`src/rtl/posit_stream_pkg.sv`:
```
// Shared constants, payload layout and window-state type for the posit stream packer.
// The payload struct field order fixes the bit positions on the AXI-stream data bus.
package posit_stream_pkg;

    localparam int FRAC_W    = 26;
    localparam int SCALE_W   = 7;
    localparam int PAYLOAD_W = 36;

    localparam int FRAC_LSB  = 0;
    localparam int SCALE_LSB = FRAC_LSB + FRAC_W;
    localparam int NAR_BIT   = SCALE_LSB + SCALE_W;
    localparam int ZERO_BIT  = NAR_BIT + 1;
    localparam int SIGN_BIT  = ZERO_BIT + 1;

    typedef enum logic {
        IDLE   = 1'b0,
        IN_WIN = 1'b1
    } win_state_t;

    typedef struct packed {
        logic               sign;
        logic               zero;
        logic               nar;
        logic [SCALE_W-1:0] scale;
        logic [FRAC_W-1:0]  fraction;
    } payload_t;

    function automatic payload_t pack_payload(
        input logic               sign,
        input logic               zero,
        input logic               nar,
        input logic [SCALE_W-1:0] scale,
        input logic [FRAC_W-1:0]  fraction
    );
        payload_t p;
        p.sign     = sign;
        p.zero     = zero;
        p.nar      = nar;
        p.scale    = scale;
        p.fraction = fraction;
        return p;
    endfunction

endpackage

```
`src/rtl/sync_fifo.sv`:
```
// Generic first-word-fall-through FIFO, DEPTH entries, pointers wrap modulo DEPTH.
// Latency: a write is visible on rd_dat right after its edge.
// Backpressure: wr_rdy drops when full; a write while full is ignored even if a read occurs.
module sync_fifo #(
    parameter int DATA_W = 37,
    parameter int DEPTH  = 4
) (
    input  logic              clk,
    input  logic              rst_n,
    input  logic              wr_vld,
    output logic              wr_rdy,
    input  logic [DATA_W-1:0] wr_dat,
    output logic              rd_vld,
    input  logic              rd_rdy,
    output logic [DATA_W-1:0] rd_dat
);

    localparam int AW = $clog2(DEPTH);

    logic [DATA_W-1:0] mem [DEPTH];
    logic [AW-1:0]     wr_ptr;
    logic [AW-1:0]     rd_ptr;
    logic [AW:0]       count;
    logic              push;
    logic              pop;

    // Flags come from the registered count only, so a pop never frees space for a same-cycle push.
    assign wr_rdy = (count < (AW+1)'(DEPTH));
    assign rd_vld = (count != '0);
    assign push   = wr_vld & wr_rdy;
    assign pop    = rd_rdy & rd_vld;
    assign rd_dat = mem[rd_ptr];

    always_ff @(posedge clk or negedge rst_n) begin
        if (!rst_n) begin
            wr_ptr <= '0;
            rd_ptr <= '0;
            count  <= '0;
        end else begin
            if (push) wr_ptr <= wr_ptr + 1'b1;
            if (pop)  rd_ptr <= rd_ptr + 1'b1;
            if (push && !pop)      count <= count + 1'b1;
            else if (pop && !push) count <= count - 1'b1;
        end
    end

    always_ff @(posedge clk) begin
        if (push) mem[wr_ptr] <= wr_dat;
    end

endmodule

```
`src/rtl/posit_stream_packer_16_1.sv`:
```
// Packs decoded posit products into AXI-stream beats and checks sow/eow window framing.
// Latency: beat accepted at edge N is on m_axis right after edge N.
// Backpressure: rtr_o deasserts while the FIFO is full; m_axis holds its beat while tready=0.
module posit_stream_packer_16_1
    import posit_stream_pkg::*;
#(
    parameter int WIDTH = 64,
    parameter int DEPTH = 4
) (
    input  logic                    clk,
    input  logic                    rst_n,
    input  logic                    rts_i,
    output logic                    rtr_o,
    input  logic                    sow_i,
    input  logic                    eow_i,
    input  logic [FRAC_W-1:0]       fraction_i,
    input  logic [SCALE_W-1:0]      scale_i,
    input  logic                    NaR_i,
    input  logic                    zero_i,
    input  logic                    sign_i,
    output logic                    m_axis_tvalid,
    input  logic                    m_axis_tready,
    output logic [WIDTH-1:0]        m_axis_tdata,
    output logic [WIDTH/8-1:0]      m_axis_tstrb,
    output logic                    m_axis_tlast,
    output logic                    proto_err_o,
    output logic [15:0]             word_cnt_o
);

    localparam logic [WIDTH/8-1:0] TSTRB_VLD = {{(WIDTH/8-5){1'b0}}, 5'h1F};

    logic                 rdy_en;
    logic                 fifo_wr_rdy;
    logic                 accept;
    logic                 pop;
    payload_t             in_pl;
    logic [PAYLOAD_W:0]   head_dat;
    logic                 head_vld;
    win_state_t           state;
    win_state_t           state_nxt;
    logic                 err_set;

    // Holds rtr_o low through reset and until the first clock edge after release.
    always_ff @(posedge clk or negedge rst_n) begin
        if (!rst_n) rdy_en <= 1'b0;
        else        rdy_en <= 1'b1;
    end

    assign rtr_o  = rdy_en & fifo_wr_rdy;
    assign accept = rts_i & rtr_o;
    assign in_pl  = pack_payload(sign_i, zero_i, NaR_i, scale_i, fraction_i);

    sync_fifo #(
        .DATA_W (PAYLOAD_W + 1),
        .DEPTH  (DEPTH)
    ) u_fifo (
        .clk    (clk),
        .rst_n  (rst_n),
        .wr_vld (accept),
        .wr_rdy (fifo_wr_rdy),
        .wr_dat ({eow_i, in_pl}),
        .rd_vld (head_vld),
        .rd_rdy (m_axis_tready),
        .rd_dat (head_dat)
    );

    assign pop           = head_vld & m_axis_tready;
    assign m_axis_tvalid = head_vld;
    assign m_axis_tdata  = head_vld ? {{(WIDTH-PAYLOAD_W){1'b0}}, head_dat[PAYLOAD_W-1:0]} : '0;
    assign m_axis_tlast  = head_vld & head_dat[PAYLOAD_W];
    assign m_axis_tstrb  = head_vld ? TSTRB_VLD : '0;

    always_ff @(posedge clk or negedge rst_n) begin
        if (!rst_n) state <= IDLE;
        else        state <= state_nxt;
    end

    // Framing errors never block the beat; they only set the sticky flag.
    always_comb begin
        state_nxt = state;
        err_set   = 1'b0;
        if (accept) begin
            case (state)
                IDLE: begin
                    if (!sow_i)          err_set   = 1'b1;
                    if (sow_i && !eow_i) state_nxt = IN_WIN;
                end
                IN_WIN: begin
                    if (sow_i) err_set   = 1'b1;
                    if (eow_i) state_nxt = IDLE;
                end
                default: state_nxt = IDLE;
            endcase
        end
    end

    always_ff @(posedge clk or negedge rst_n) begin
        if (!rst_n)       proto_err_o <= 1'b0;
        else if (err_set) proto_err_o <= 1'b1;
    end

    always_ff @(posedge clk or negedge rst_n) begin
        if (!rst_n) begin
            word_cnt_o <= '0;
        end else if (pop) begin
            if (m_axis_tlast)                word_cnt_o <= '0;
            else if (word_cnt_o != 16'hFFFF) word_cnt_o <= word_cnt_o + 16'd1;
        end
    end

endmodule

```
`config.mk`:
```
export PLATFORM = ihp-sg13g2
export DESIGN_NAME = posit_stream_packer_16_1
export DESIGN_NICKNAME = d
export VERILOG_FILES = /design/src/rtl/posit_stream_pkg.sv /design/src/rtl/sync_fifo.sv /design/src/rtl/posit_stream_packer_16_1.sv
export SDC_FILE = /design/constraint.sdc
export NUM_CORES = 1
export LEC_CHECK = 0
export ABC_AREA = 0
export BUFFER_PORTS_ARGS = -buffer_cell sg13g2_buf_2
export CORE_ASPECT_RATIO = 1.5
export CORE_UTILIZATION = 26
export DETAILED_ROUTE_END_ITERATION = 10
export MAX_ROUTING_LAYER = Metal4
export PLACE_DENSITY_LB_ADDON = 0.05
export SKIP_LAST_GASP = 1
export SYNTH_ARGS = -nofsm -noshare
export SYNTH_HDL_FRONTEND = slang
export SYNTH_SLANG_ARGS = --single-unit
```
`constraint.sdc`:
```
create_clock -name clk -period 1 [get_ports clk]
set_input_delay 0.1 -clock clk [delete_from_list [all_inputs] [get_ports clk]]
set_output_delay 0.1 -clock clk [all_outputs]
set_load 0.1 [all_outputs]
```
==> results.py, run 1 <==
metrics = {
    "worst_setup_path": {
        "startpoint": "u_fifo.rd_ptr[0]$_DFFE_PN0P_",
        "cp_max_fo": 6,
        "critPathSlowestCell": "mux4_1",
        "startpoint_type": "flop",
        "regToRegEndpoint": "word_cnt_o[2]$_DFFE_PN0P_",
        "crit_required_ns": 0.90,
        "crit_type": "flop to primary output",
        "crit_end": "m_axis_tdata[28]",
        "critPathArrivalTime_ns": 1.15,
        "max_stage_delay_ns": 0.23,
        "worstSetupEndpointType": "primary output",
        "reg2reg_depth": 7,
        "path_cells": "buf_8 -> buf_2 -> mux4_1 -> and2_2 -> buf_16",
        "reg2reg_slack_ns": -0.22,
        "r2r_start": "u_fifo.rd_ptr[0]$_DFFE_PN0P_",
    },
    "sta": {
        "timing.final.crit_share_pct": 125,
        "worst_slack_ns": -0.254,
        "finalHoldViolCount": 0,
        "final_max_slew_viol_count": 0,
        "setup_viol": 210,
        "clock-skew-final_ns": 0.00525,
        "clock.fmax_mhz": 797,
        "relSlewSlack_pct": 90.1,
        "worst_pin_slew_ns": 0.248,
        "drv_fanout": 1,
        "tns_ns": -37.02,
        "post-route-min-period_ns": 1.25,
        "rsz0062_at_grt": "true",
    },
    "power": {
        "power_frac_comb_pct": 47.7,
        "p_int_mw": 33.3,
        "powerDensity_nw_per_um2": 2010,
        "switchingPower_mw": 14.1,
        "leakage_nw": 2330,
        "swShare_pct": 29.8,
        "p_seq_share_pct": 31.5,
        "clockPowerShare_pct": 20.8,
        "peakVddDrop_uv": 18000,
    },
    "floorplanning": {
        "ioPinCount": 134,
        "core_area_um2": 56900,
        "tap-cell-count": 0,
        "dieArea_um2": 75800,
        "rows": 77,
        "die_h_um": 329,
        "die_w_um": 231,
        "start_util_pct": 26.3,
    },
    "grt": {
        "track_usage_pct": 7.86,
        "antenna_found_initial": 0,
        "grt_pass1_vias": 6308,
        "grt_max_degree": 17,
        "metal4_usage_pct": 0,
        "grt_pass1_wl_um": 48000,
        "gr-total-overflow": 0,
        "grtUsagemetal2_pct": 14.0,
        "gr-usage-metal3_pct": 9.21,
        "busiest_layer": "Metal2",
    },
    "clock_network": {
        "cts_buffers": 49,
        "clockBufferDepth": 3,
        "clkSinkCount": 174,
        "cts_tree": "built",
        "clock_latency_ns": 0.30,
        "htree_levels": 5,
        "cts_root_buf": "buf_16",
        "cts.reportedPaths.clkPinSlew_ns": 0.02,
    },
    "run_status": {
        "violations": "fanout limit, setup timing",
        "status": "complete, but fails checks",
    },
    "yosys": {
        "ys_types": 33,
        "syn_avg_cell_area_um2": 25.4,
        "syn_inst": 589,
        "synth_common_cells": "dfrbpq_1 (174), mux2_1 (149), and2_1 (40), buf_1 (40), mux4_1 (37)",
        "ys_seq_elements": 174,
        "seq_area_frac_synth_pct": 57.0,
        "synth-main-ff-cell": "dfrbpq_1",
        "synth_top_cell_by_area": "dfrbpq_1",
        "ys_top_cells_by_area": "dfrbpq_1 (57%), mux2_1 (18%), mux4_1 (9.4%), buf_8 (2.5%), and2_1 (2.4%)",
        "ys_warn_count": 1,
        "syn_area_um2": 14900,
        "yosysMostFrequentCell": "dfrbpq_1",
        "synth_top_cell_area_share_pct": 57.0,
    },
    "job": {
        "max_cap_viol_count": 0,
    },
    "placed_design": {
        "port-buffer-count": 102,
        "place_congestion": 0.631,
        "placed_area_um2": 19800,
        "hpwlAfterDp_um": 23800,
    },
    "finish": {
        "area_growth_syn_to_layout_pct": 57.7,
        "antennaDiodeCount": 0,
        "final_layout_size_suffix_gt1_share_pct": 30.6,
        "fin_util_pct": 41.4,
        "nets": 1057,
        "final_cell_area_um2": 23600,
    },
    "routing": {
        "drt_iter0_drc": 187,
        "drt-metal2-wl_um": 17300,
        "wirelength_um": 31600,
        "route.detailed.drc": 0,
        "dr_wl_metal3_um": 14100,
        "dr_wl_metal4_um": 91,
        "wl_per_cell_um": 30.7,
        "antenna_left": 0,
        "vias": 5410,
        "first_pass_iters": 4,
        "vias_per_cell": 5.26,
    },
    "worst_hold_path": {
        "hold_path.class": "input pin to flop",
    },
}
[per-stage QoR]
step                worst slack [ns]  total power [mW]  std cells  hold slack (ns)
floorplan                     -0.423              26.7        767            0.172
global placement              -0.155              36.4        917            0.273
detailed placement            -0.142              36.5        917            0.284
CTS                           -0.302              47.4       1023          0.00344
global route                  -0.344              49.2       1028          0.00499
finish                        -0.254              47.4       1028           0.0340
[sequential cells by signal, indices dropped and copies added, names as in the netlist]
name and flops:
u_fifo.rd_ptr 2, u_fifo.mem 148, u_fifo.wr_ptr 2, state 1, u_fifo.count 3, rdy_en 1
proto_err_o 1, word_cnt_o 16
[worst max-delay path, delay by kind of cell, from the launching register on]
family                 cells  cell delay (ns)
DFF                        1             0.21
buffers and inverters      3             0.31
muxes                      1             0.23
and+or+nand+nor            1             0.11
[final cells by class]
cell class                 instances  area (µm²)
inverter                          10        68.9
sequential                       174        8550
timing repair buffer             268        5660
multi-input combinational        332        5670
fill                            3340       33300
clock buffer                      50        2230
clock inverter                    14        76.2
tie                              180        1310
[worst min-delay path by stage]
| stage | cells past startpoint | endpoint | slack [ns] | start |
|---|---|---|---|---|
| after detailed placement | 1 | proto_err_o$_DFFE_PN0P_ | 0.28 | proto_err_o$_DFFE_PN0P_ |
| after floorplan | 1 | state$_DFFE_PN0P_ | 0.17 | eow_i |
| final | 2 | u_fifo.mem[0][32]$_DFFE_PP_ | 0.03 | scale_i[6] |
| after global routing | 2 | u_fifo.mem[3][10]$_DFFE_PP_ | 0.005 | fraction_i[10] |
| after global placement | 1 | proto_err_o$_DFFE_PN0P_ | 0.27 | proto_err_o$_DFFE_PN0P_ |
| after CTS | 2 | u_fifo.mem[1][10]$_DFFE_PP_ | 0.003 | fraction_i[10] |
[power by group through the flow]
stage	Combinational, mW	Clock, mW	Sequential (mW)
global placement	21.5	0	14.9
detailed placement	21.5	0	15.0
global route	23.6	10.3	15.2
CTS	22.4	10.0	15.0
floorplan	11.9	0	14.8
finish	22.6	9.85	14.9
[routing by layer]
metal	vias to the layer above	part of all wire, %
Metal1	2945	-
Metal3	19	45
Metal4	0	0.29
Metal5	-	0
Metal2	2446	55
[cell usage in the layout, fill, tap and decap left out, types with 2 or more instances in the layout]
cell type / Yosys / final
inv_1: 10 / 22
buf_8: 16 / 37
and2_1: 40 / 3
o21ai_1: 14 / 14
and3_1: 3 / 3
buf_16: 0 / 119
nand2b_1: 2 / 2
dfrbpq_1: 174 / 157
buf_1: 40 / 58
a22oi_1: 3 / 3
tielo: 1 / 31
buf_4: 6 / 9
a21oi_1: 14 / 10
nand2_2: 5 / 8
nor2b_1: 4 / 4
and2_2: 0 / 37
or2_1: 4 / 4
nor2_1: 14 / 6
dlygate4sd3_1: 0 / 29
xnor2_1: 8 / 8
nor2_2: 2 / 10
nand4_1: 5 / 5
dfrbpq_2: 0 / 17
mux4_1: 37 / 37
tiehi: 1 / 149
a21oi_2: 0 / 4
nand3_1: 5 / 5
buf_2: 9 / 66
mux2_1: 149 / 149
nand2_1: 8 / 5
nor3_1: 8 / 5
nor3_2: 1 / 4
[logic make-up after synthesis]
logic type,count (synthesis),synth area share (%)
AO/OA/AOI/OAI,33,2.10
XOR/XNOR,8,0.777
buffers and inverters,81,5.96
flip-flops,174,57.0
multiplexers,186,27.5
other,2,0.0971
AND/OR/NAND/NOR,105,6.51
[repair_timing]
action,CTS,global route
pin swaps,26,14
hold buffers,29,0
gates cloned,0,0
endpoints found under the setup margin,209,213
hold endpoints to repair,77,0
setup buffers,14,6
gates resized for setup,56,30
Note: power is estimated with default switching activity, not from simulation.
==> run 2, diff against run 1 <==
--- a/config.mk
+++ b/config.mk
@@ -12,7 +12,9 @@
 export DETAILED_ROUTE_END_ITERATION = 10
 export MAX_ROUTING_LAYER = Metal4
 export PLACE_DENSITY_LB_ADDON = 0.05
+export RECOVER_POWER = 50
 export SKIP_LAST_GASP = 1
+export SLEW_MARGIN = 10
 export SYNTH_ARGS = -nofsm -noshare
 export SYNTH_HDL_FRONTEND = slang
 export SYNTH_SLANG_ARGS = --single-unit
==> results.py, run 2 (synthesis gave the netlist of run 1 again) <==
metrics = {
    "sta": {
        "final_max_slew_viol_count": 0,
        "clock.fmax_mhz": 798,
        "tns_ns": -36.78,
        "timing.final.crit_share_pct": 125,
        "drv_fanout": 1,
        "relSlewSlack_pct": 90.1,
        "worst_pin_slew_ns": 0.248,
        "clock-skew-final_ns": 0.00527,
        "setup_viol": 210,
        "post-route-min-period_ns": 1.25,
        "rsz0062_at_grt": "true",
        "worst_slack_ns": -0.254,
        "finalHoldViolCount": 0,
    },
    "placed_design": {
        "port-buffer-count": 102,
        "place_congestion": 0.631,
        "hpwlAfterDp_um": 23800,
        "placed_area_um2": 19800,
    },
    "floorplanning": {
        "die_h_um": 329,
        "core_area_um2": 56900,
        "rows": 77,
        "start_util_pct": 26.3,
        "ioPinCount": 134,
        "tap-cell-count": 0,
        "dieArea_um2": 75800,
        "die_w_um": 231,
    },
    "routing": {
        "first_pass_iters": 4,
        "wl_per_cell_um": 30.7,
        "vias_per_cell": 5.27,
        "drt_iter0_drc": 187,
        "drt-metal2-wl_um": 17400,
        "wirelength_um": 31600,
        "vias": 5415,
        "dr_wl_metal3_um": 14100,
        "dr_wl_metal4_um": 91,
        "route.detailed.drc": 0,
        "antenna_left": 0,
    },
    "grt": {
        "antenna_found_initial": 0,
        "grt_max_degree": 17,
        "gr-total-overflow": 0,
        "grt_pass1_vias": 6308,
        "track_usage_pct": 7.86,
        "grt_pass1_wl_um": 48000,
    },
    "finish": {
        "area_growth_syn_to_layout_pct": 57.7,
        "antennaDiodeCount": 0,
        "final_layout_size_suffix_gt1_share_pct": 30.4,
        "max_flop_register": "u_fifo.mem",
        "layout_commonest_cell": "dfrbpq_1",
        "final_cell_area_um2": 23600,
        "nets": 1057,
        "mostFrequentLayoutCells": "dfrbpq_1 (157), mux2_1 (149), tiehi (149), buf_16 (119), buf_2 (64)",
        "reg.largest.list": "u_fifo.mem (148), word_cnt_o (16), u_fifo.count (3)",
        "largest_reg_flops": 148,
    },
    "worst_hold_path": {
        "hold_depth": 2,
        "hold_end": "u_fifo.mem[0][32]$_DFFE_PP_",
        "hold_path.class": "input pin to flop",
        "hold_path.startpoint": "scale_i[6]",
    },
    "run_status": {
        "status": "complete, but fails checks",
        "violations": "fanout limit, setup timing",
    },
    "clock_network": {
        "cts_root_buf": "buf_16",
        "htree_levels": 5,
        "clkSinkCount": 174,
        "cts_buffers": 49,
        "clock_latency_ns": 0.30,
        "cts.reportedPaths.clkPinSlew_ns": 0.02,
        "cts_tree": "built",
        "clockBufferDepth": 3,
    },
    "worst_setup_path": {
        "crit_required_ns": 0.90,
        "critPathArrivalTime_ns": 1.15,
        "regToRegEndpoint": "word_cnt_o[2]$_DFFE_PN0P_",
        "cp_max_fo": 6,
        "startpoint": "u_fifo.rd_ptr[0]$_DFFE_PN0P_",
        "reg2reg_depth": 7,
        "startpoint_type": "flop",
        "reg2reg_slack_ns": -0.22,
        "r2r_start": "u_fifo.rd_ptr[0]$_DFFE_PN0P_",
        "worstSetupEndpointType": "primary output",
        "crit_type": "flop to primary output",
    },
    "power": {
        "leakage_nw": 2330,
        "peakVddDrop_uv": 18100,
        "powerDensity_nw_per_um2": 2010,
    },
    "job": {
        "max_cap_viol_count": 0,
    },
}
-- run 2: changes by cell type in the layout (fill, tap and decap cells not counted) --
cell	change
buf_1	+2
buf_2	-2
-- run 2: how the worst max path moves through the flow --
| stage | endpoint | slack, ns | cells past startpoint |
|---|---|---|---|
| floorplan | u_fifo.mem[3][10]$_DFFE_PP_ | -0.42 | 8 |
| global placement | u_fifo.mem[0][3]$_DFFE_PP_ | -0.15 | 6 |
| detailed placement | u_fifo.mem[0][3]$_DFFE_PP_ | -0.14 | 6 |
| CTS | m_axis_tdata[26] | -0.30 | 5 |
| global route | m_axis_tdata[11] | -0.34 | 5 |
| finish | m_axis_tdata[28] | -0.25 | 5 |
-- run 2: metal layers --
layer   track usage (%)  vias up  share of wire, %
Metal2             14.0     2450                55
Metal4                0        0              0.29
Metal3             9.21       20                45
Metal5                -        -                 0
Metal1                -     2945                 -
-- run 2: layout make-up --
class / instances / area [µm²]
tie: 180 / 1310
clock buffer: 50 / 2230
sequential: 174 / 8550
clock inverter: 14 / 76.2
multi-input combinational: 332 / 5670
timing repair buffer: 268 / 5660
inverter: 10 / 68.9
fill: 3341 / 33300
-- run 2: stage by stage --
stage | hold slack (ns) | cells | util (%) | total power [mW] | setup slack (ns)
6_report | 0.0342 | 1028 | 41.4 | 47.4 | -0.254
5_1_grt | 0.00499 | 1028 | 41.4 | 49.2 | -0.344
2_1_floorplan | 0.172 | 767 | - | 26.7 | -0.423
4_1_cts | 0.00344 | 1023 | 41.0 | 47.4 | -0.302
3_3_place_gp | 0.273 | 917 | 34.8 | 36.4 | -0.155
3_5_place_dp | 0.284 | 917 | 34.8 | 36.5 | -0.142
-- run 2: critical path: stages (launching register included) --
cell and delay [ns]:
dfrbpq_2 0.21, buf_8 0.11, buf_2 0.11, mux4_1 0.23, and2_2 0.11, buf_16 0.09
-- run 2: power breakdown --
part | internal (mW) | switching (mW)
Sequential | 13.8 | 1.10
Clock | 7.15 | 2.70
Combinational | 12.3 | 10.3
-- run 2: what timing repair did --
action	CTS	global route
hold endpoints to repair	77	0
setup endpoints to repair	209	213
pin swaps	26	14
setup buffers	14	6
gates resized for setup	56	30
hold buffers	29	0
==> run 3, diff against run 2 <==
--- a/config.mk
+++ b/config.mk
@@ -11,7 +11,7 @@
 export CORE_UTILIZATION = 26
 export DETAILED_ROUTE_END_ITERATION = 10
 export MAX_ROUTING_LAYER = Metal4
-export PLACE_DENSITY_LB_ADDON = 0.05
+export PLACE_DENSITY_LB_ADDON = 0.08
 export RECOVER_POWER = 50
 export SKIP_LAST_GASP = 1
 export SLEW_MARGIN = 10
==> results.py, run 3 (synthesis gave the netlist of run 1 again) <==
metrics = {
    "run_status": {
        "status": "complete, but fails checks",
        "violations": "fanout limit, setup timing",
    },
    "finish": {
        "mostFrequentLayoutCells": "dfrbpq_1 (157), mux2_1 (149), tiehi (149), buf_16 (121), buf_2 (71)",
        "reg.largest.list": "u_fifo.mem (148), word_cnt_o (16), u_fifo.count (3)",
        "multiInputGateArea_um2": 5670,
        "nets": 1063,
        "regArea_um2": 8550,
        "n_fill_cell": 3312,
        "final_layout_size_suffix_gt1_share_pct": 30.5,
        "fin_util_pct": 41.6,
        "max_flop_register": "u_fifo.mem",
        "largest_reg_flops": 148,
        "area_growth_syn_to_layout_pct": 58.2,
        "antennaDiodeCount": 0,
        "layout_commonest_cell": "dfrbpq_1",
    },
    "power": {
        "peakVddDrop_uv": 22500,
        "powerDensity_nw_per_um2": 2000,
        "leakage_nw": 2330,
        "power_mw": 47.3,
    },
    "floorplanning": {
        "die_w_um": 231,
        "die_h_um": 329,
        "start_util_pct": 26.3,
        "dieArea_um2": 75800,
        "tap-cell-count": 0,
        "core_area_um2": 56900,
        "ioPinCount": 134,
        "rows": 77,
    },
    "sta": {
        "tns_ns": -30.58,
        "post-route-min-period_ns": 1.30,
        "worst_pin_slew_ns": 0.242,
        "relSlewSlack_pct": 90.4,
        "final_max_slew_viol_count": 0,
        "finalHoldViolCount": 0,
        "drv_fanout": 1,
        "worst_slack_ns": -0.298,
        "clock.fmax_mhz": 770,
        "timing.final.crit_share_pct": 130,
        "clock-skew-final_ns": 0.00485,
        "hold_slack_ns": 0.0281,
        "setup_viol": 207,
        "rsz0062_at_grt": "true",
    },
    "clock_network": {
        "clkSinkCount": 174,
        "cts_buffers": 49,
        "cts_root_buf": "buf_16",
        "clock_latency_ns": 0.29,
        "htree_levels": 5,
        "cts_tree": "built",
        "clockBufferDepth": 3,
        "cts.reportedPaths.clkPinSlew_ns": 0.02,
    },
    "worst_setup_path": {
        "crit_required_ns": 0.90,
        "critPathArrivalTime_ns": 1.20,
        "crit_family": "buffers and inverters",
        "max_stage_delay_ns": 0.25,
        "critPathSlowestCell": "mux4_1",
        "crit_path_frequent_cell": "buf_16",
        "startpoint_type": "flop",
        "crit_type": "flop to primary output",
        "path_buf_inv": 3,
        "path_cells": "buf_16 -> buf_16 -> mux4_1 -> and2_2 -> buf_16",
        "cp_max_fo": 8,
        "worstSetupEndpointType": "primary output",
    },
    "routing": {
        "wirelength_um": 31600,
        "dr_wl_metal4_um": 41,
        "antenna_left": 0,
        "vias_per_cell": 5.26,
        "first_pass_iters": 4,
        "dr_wl_metal3_um": 13600,
        "vias": 5438,
        "drt-metal2-wl_um": 18000,
        "wl_per_cell_um": 30.6,
        "dr.max_layer_used": "Metal4",
        "route.detailed.drc": 0,
        "drt_iter0_drc": 154,
    },
    "grt": {
        "track_usage_pct": 7.89,
        "gr-total-overflow": 0,
        "grt_pass1_vias": 6302,
        "grt_max_degree": 17,
        "antenna_found_initial": 0,
        "grt_pass1_wl_um": 48500,
    },
    "placed_design": {
        "port-buffer-count": 102,
        "place_congestion": 0.646,
        "hpwlAfterDp_um": 23600,
    },
    "job": {
        "max_cap_viol_count": 0,
    },
    "worst_hold_path": {
        "hold_path.class": "input pin to flop",
    },
}
-- run 3: cell types whose count changed in the layout (fill, tap and decap cells not counted), moves of 2 or more --
cell,before,now
buf_2,64,71
dlygate4sd3_1,29,35
buf_8,37,32
buf_4,9,5
buf_16,119,121
nand2_1,5,7
nand2_2,8,6
-- run 3: through the flow --
stage          setup slack (ns)  cells  cell area [µm²]
5_1_grt                  -0.399   1034            23600
3_3_place_gp             -0.164    910            19800
4_1_cts                  -0.366   1026            23400
2_1_floorplan            -0.423    767            16400
6_report                 -0.298   1034            23600
3_5_place_dp             -0.193    910            19800
-- run 3: layout make-up --
cell class	count	area share (%)
sequential	174	36.2
timing repair buffer	274	24.3
inverter	10	0.292
tie	180	5.52
clock inverter	14	0.322
multi-input combinational	332	24.0
clock buffer	50	9.43
-- run 3: per-layer routing --
metal   global-route usage (%)  vias up
Metal1                       -     2953
Metal2                    14.8     2473
Metal3                    8.67       12
Metal4                       0        0
Metal5                       -        -
-- run 3: worst register-to-register path, stage by stage, from the launching register on --
cell and delay (ns):
dfrbpq_2 0.24, mux4_1 0.29, buf_1 0.09, nor3_2 0.11
o21ai_1 0.16, or3_1 0.16, o21ai_1 0.04
-- run 3: path summary, 6_finish.rpt --
check                                              from                           to  slack, ns  cells after the start
max in group asynchronous                         rst_n             rdy_en$_DFF_PN0_       0.57                      2
max reg2reg                u_fifo.rd_ptr[0]$_DFFE_PN0P_    word_cnt_o[2]$_DFFE_PN0P_      -0.23                      6
min in group asynchronous                         rst_n   word_cnt_o[12]$_DFFE_PN0P_       0.12                      1
min reg2reg                     proto_err_o$_DFFE_PN0P_      proto_err_o$_DFFE_PN0P_       0.29                      1
min                                      fraction_i[24]  u_fifo.mem[3][24]$_DFFE_PP_       0.03                      2
max                        u_fifo.rd_ptr[0]$_DFFE_PN0P_              m_axis_tdata[2]      -0.30                      5
-- run 3: where the power goes --
| part | internal [mW] | switching [mW] | total (mW) |
|---|---|---|---|
| clock network | 7.15 | 2.75 | 9.90 |
| registers | 13.8 | 1.11 | 14.9 |
| logic | 12.2 | 10.3 | 22.5 |
| total | 33.2 | 14.2 | 47.3 |
-- run 3: timing repair --
action | CTS | global route
endpoints found under the setup margin | 212 | 216
setup buffers | 20 | 13
endpoints found under the hold margin | 104 | 2
hold buffers | 34 | 1
pin swaps | 28 | 16
resized for setup | 60 | 31
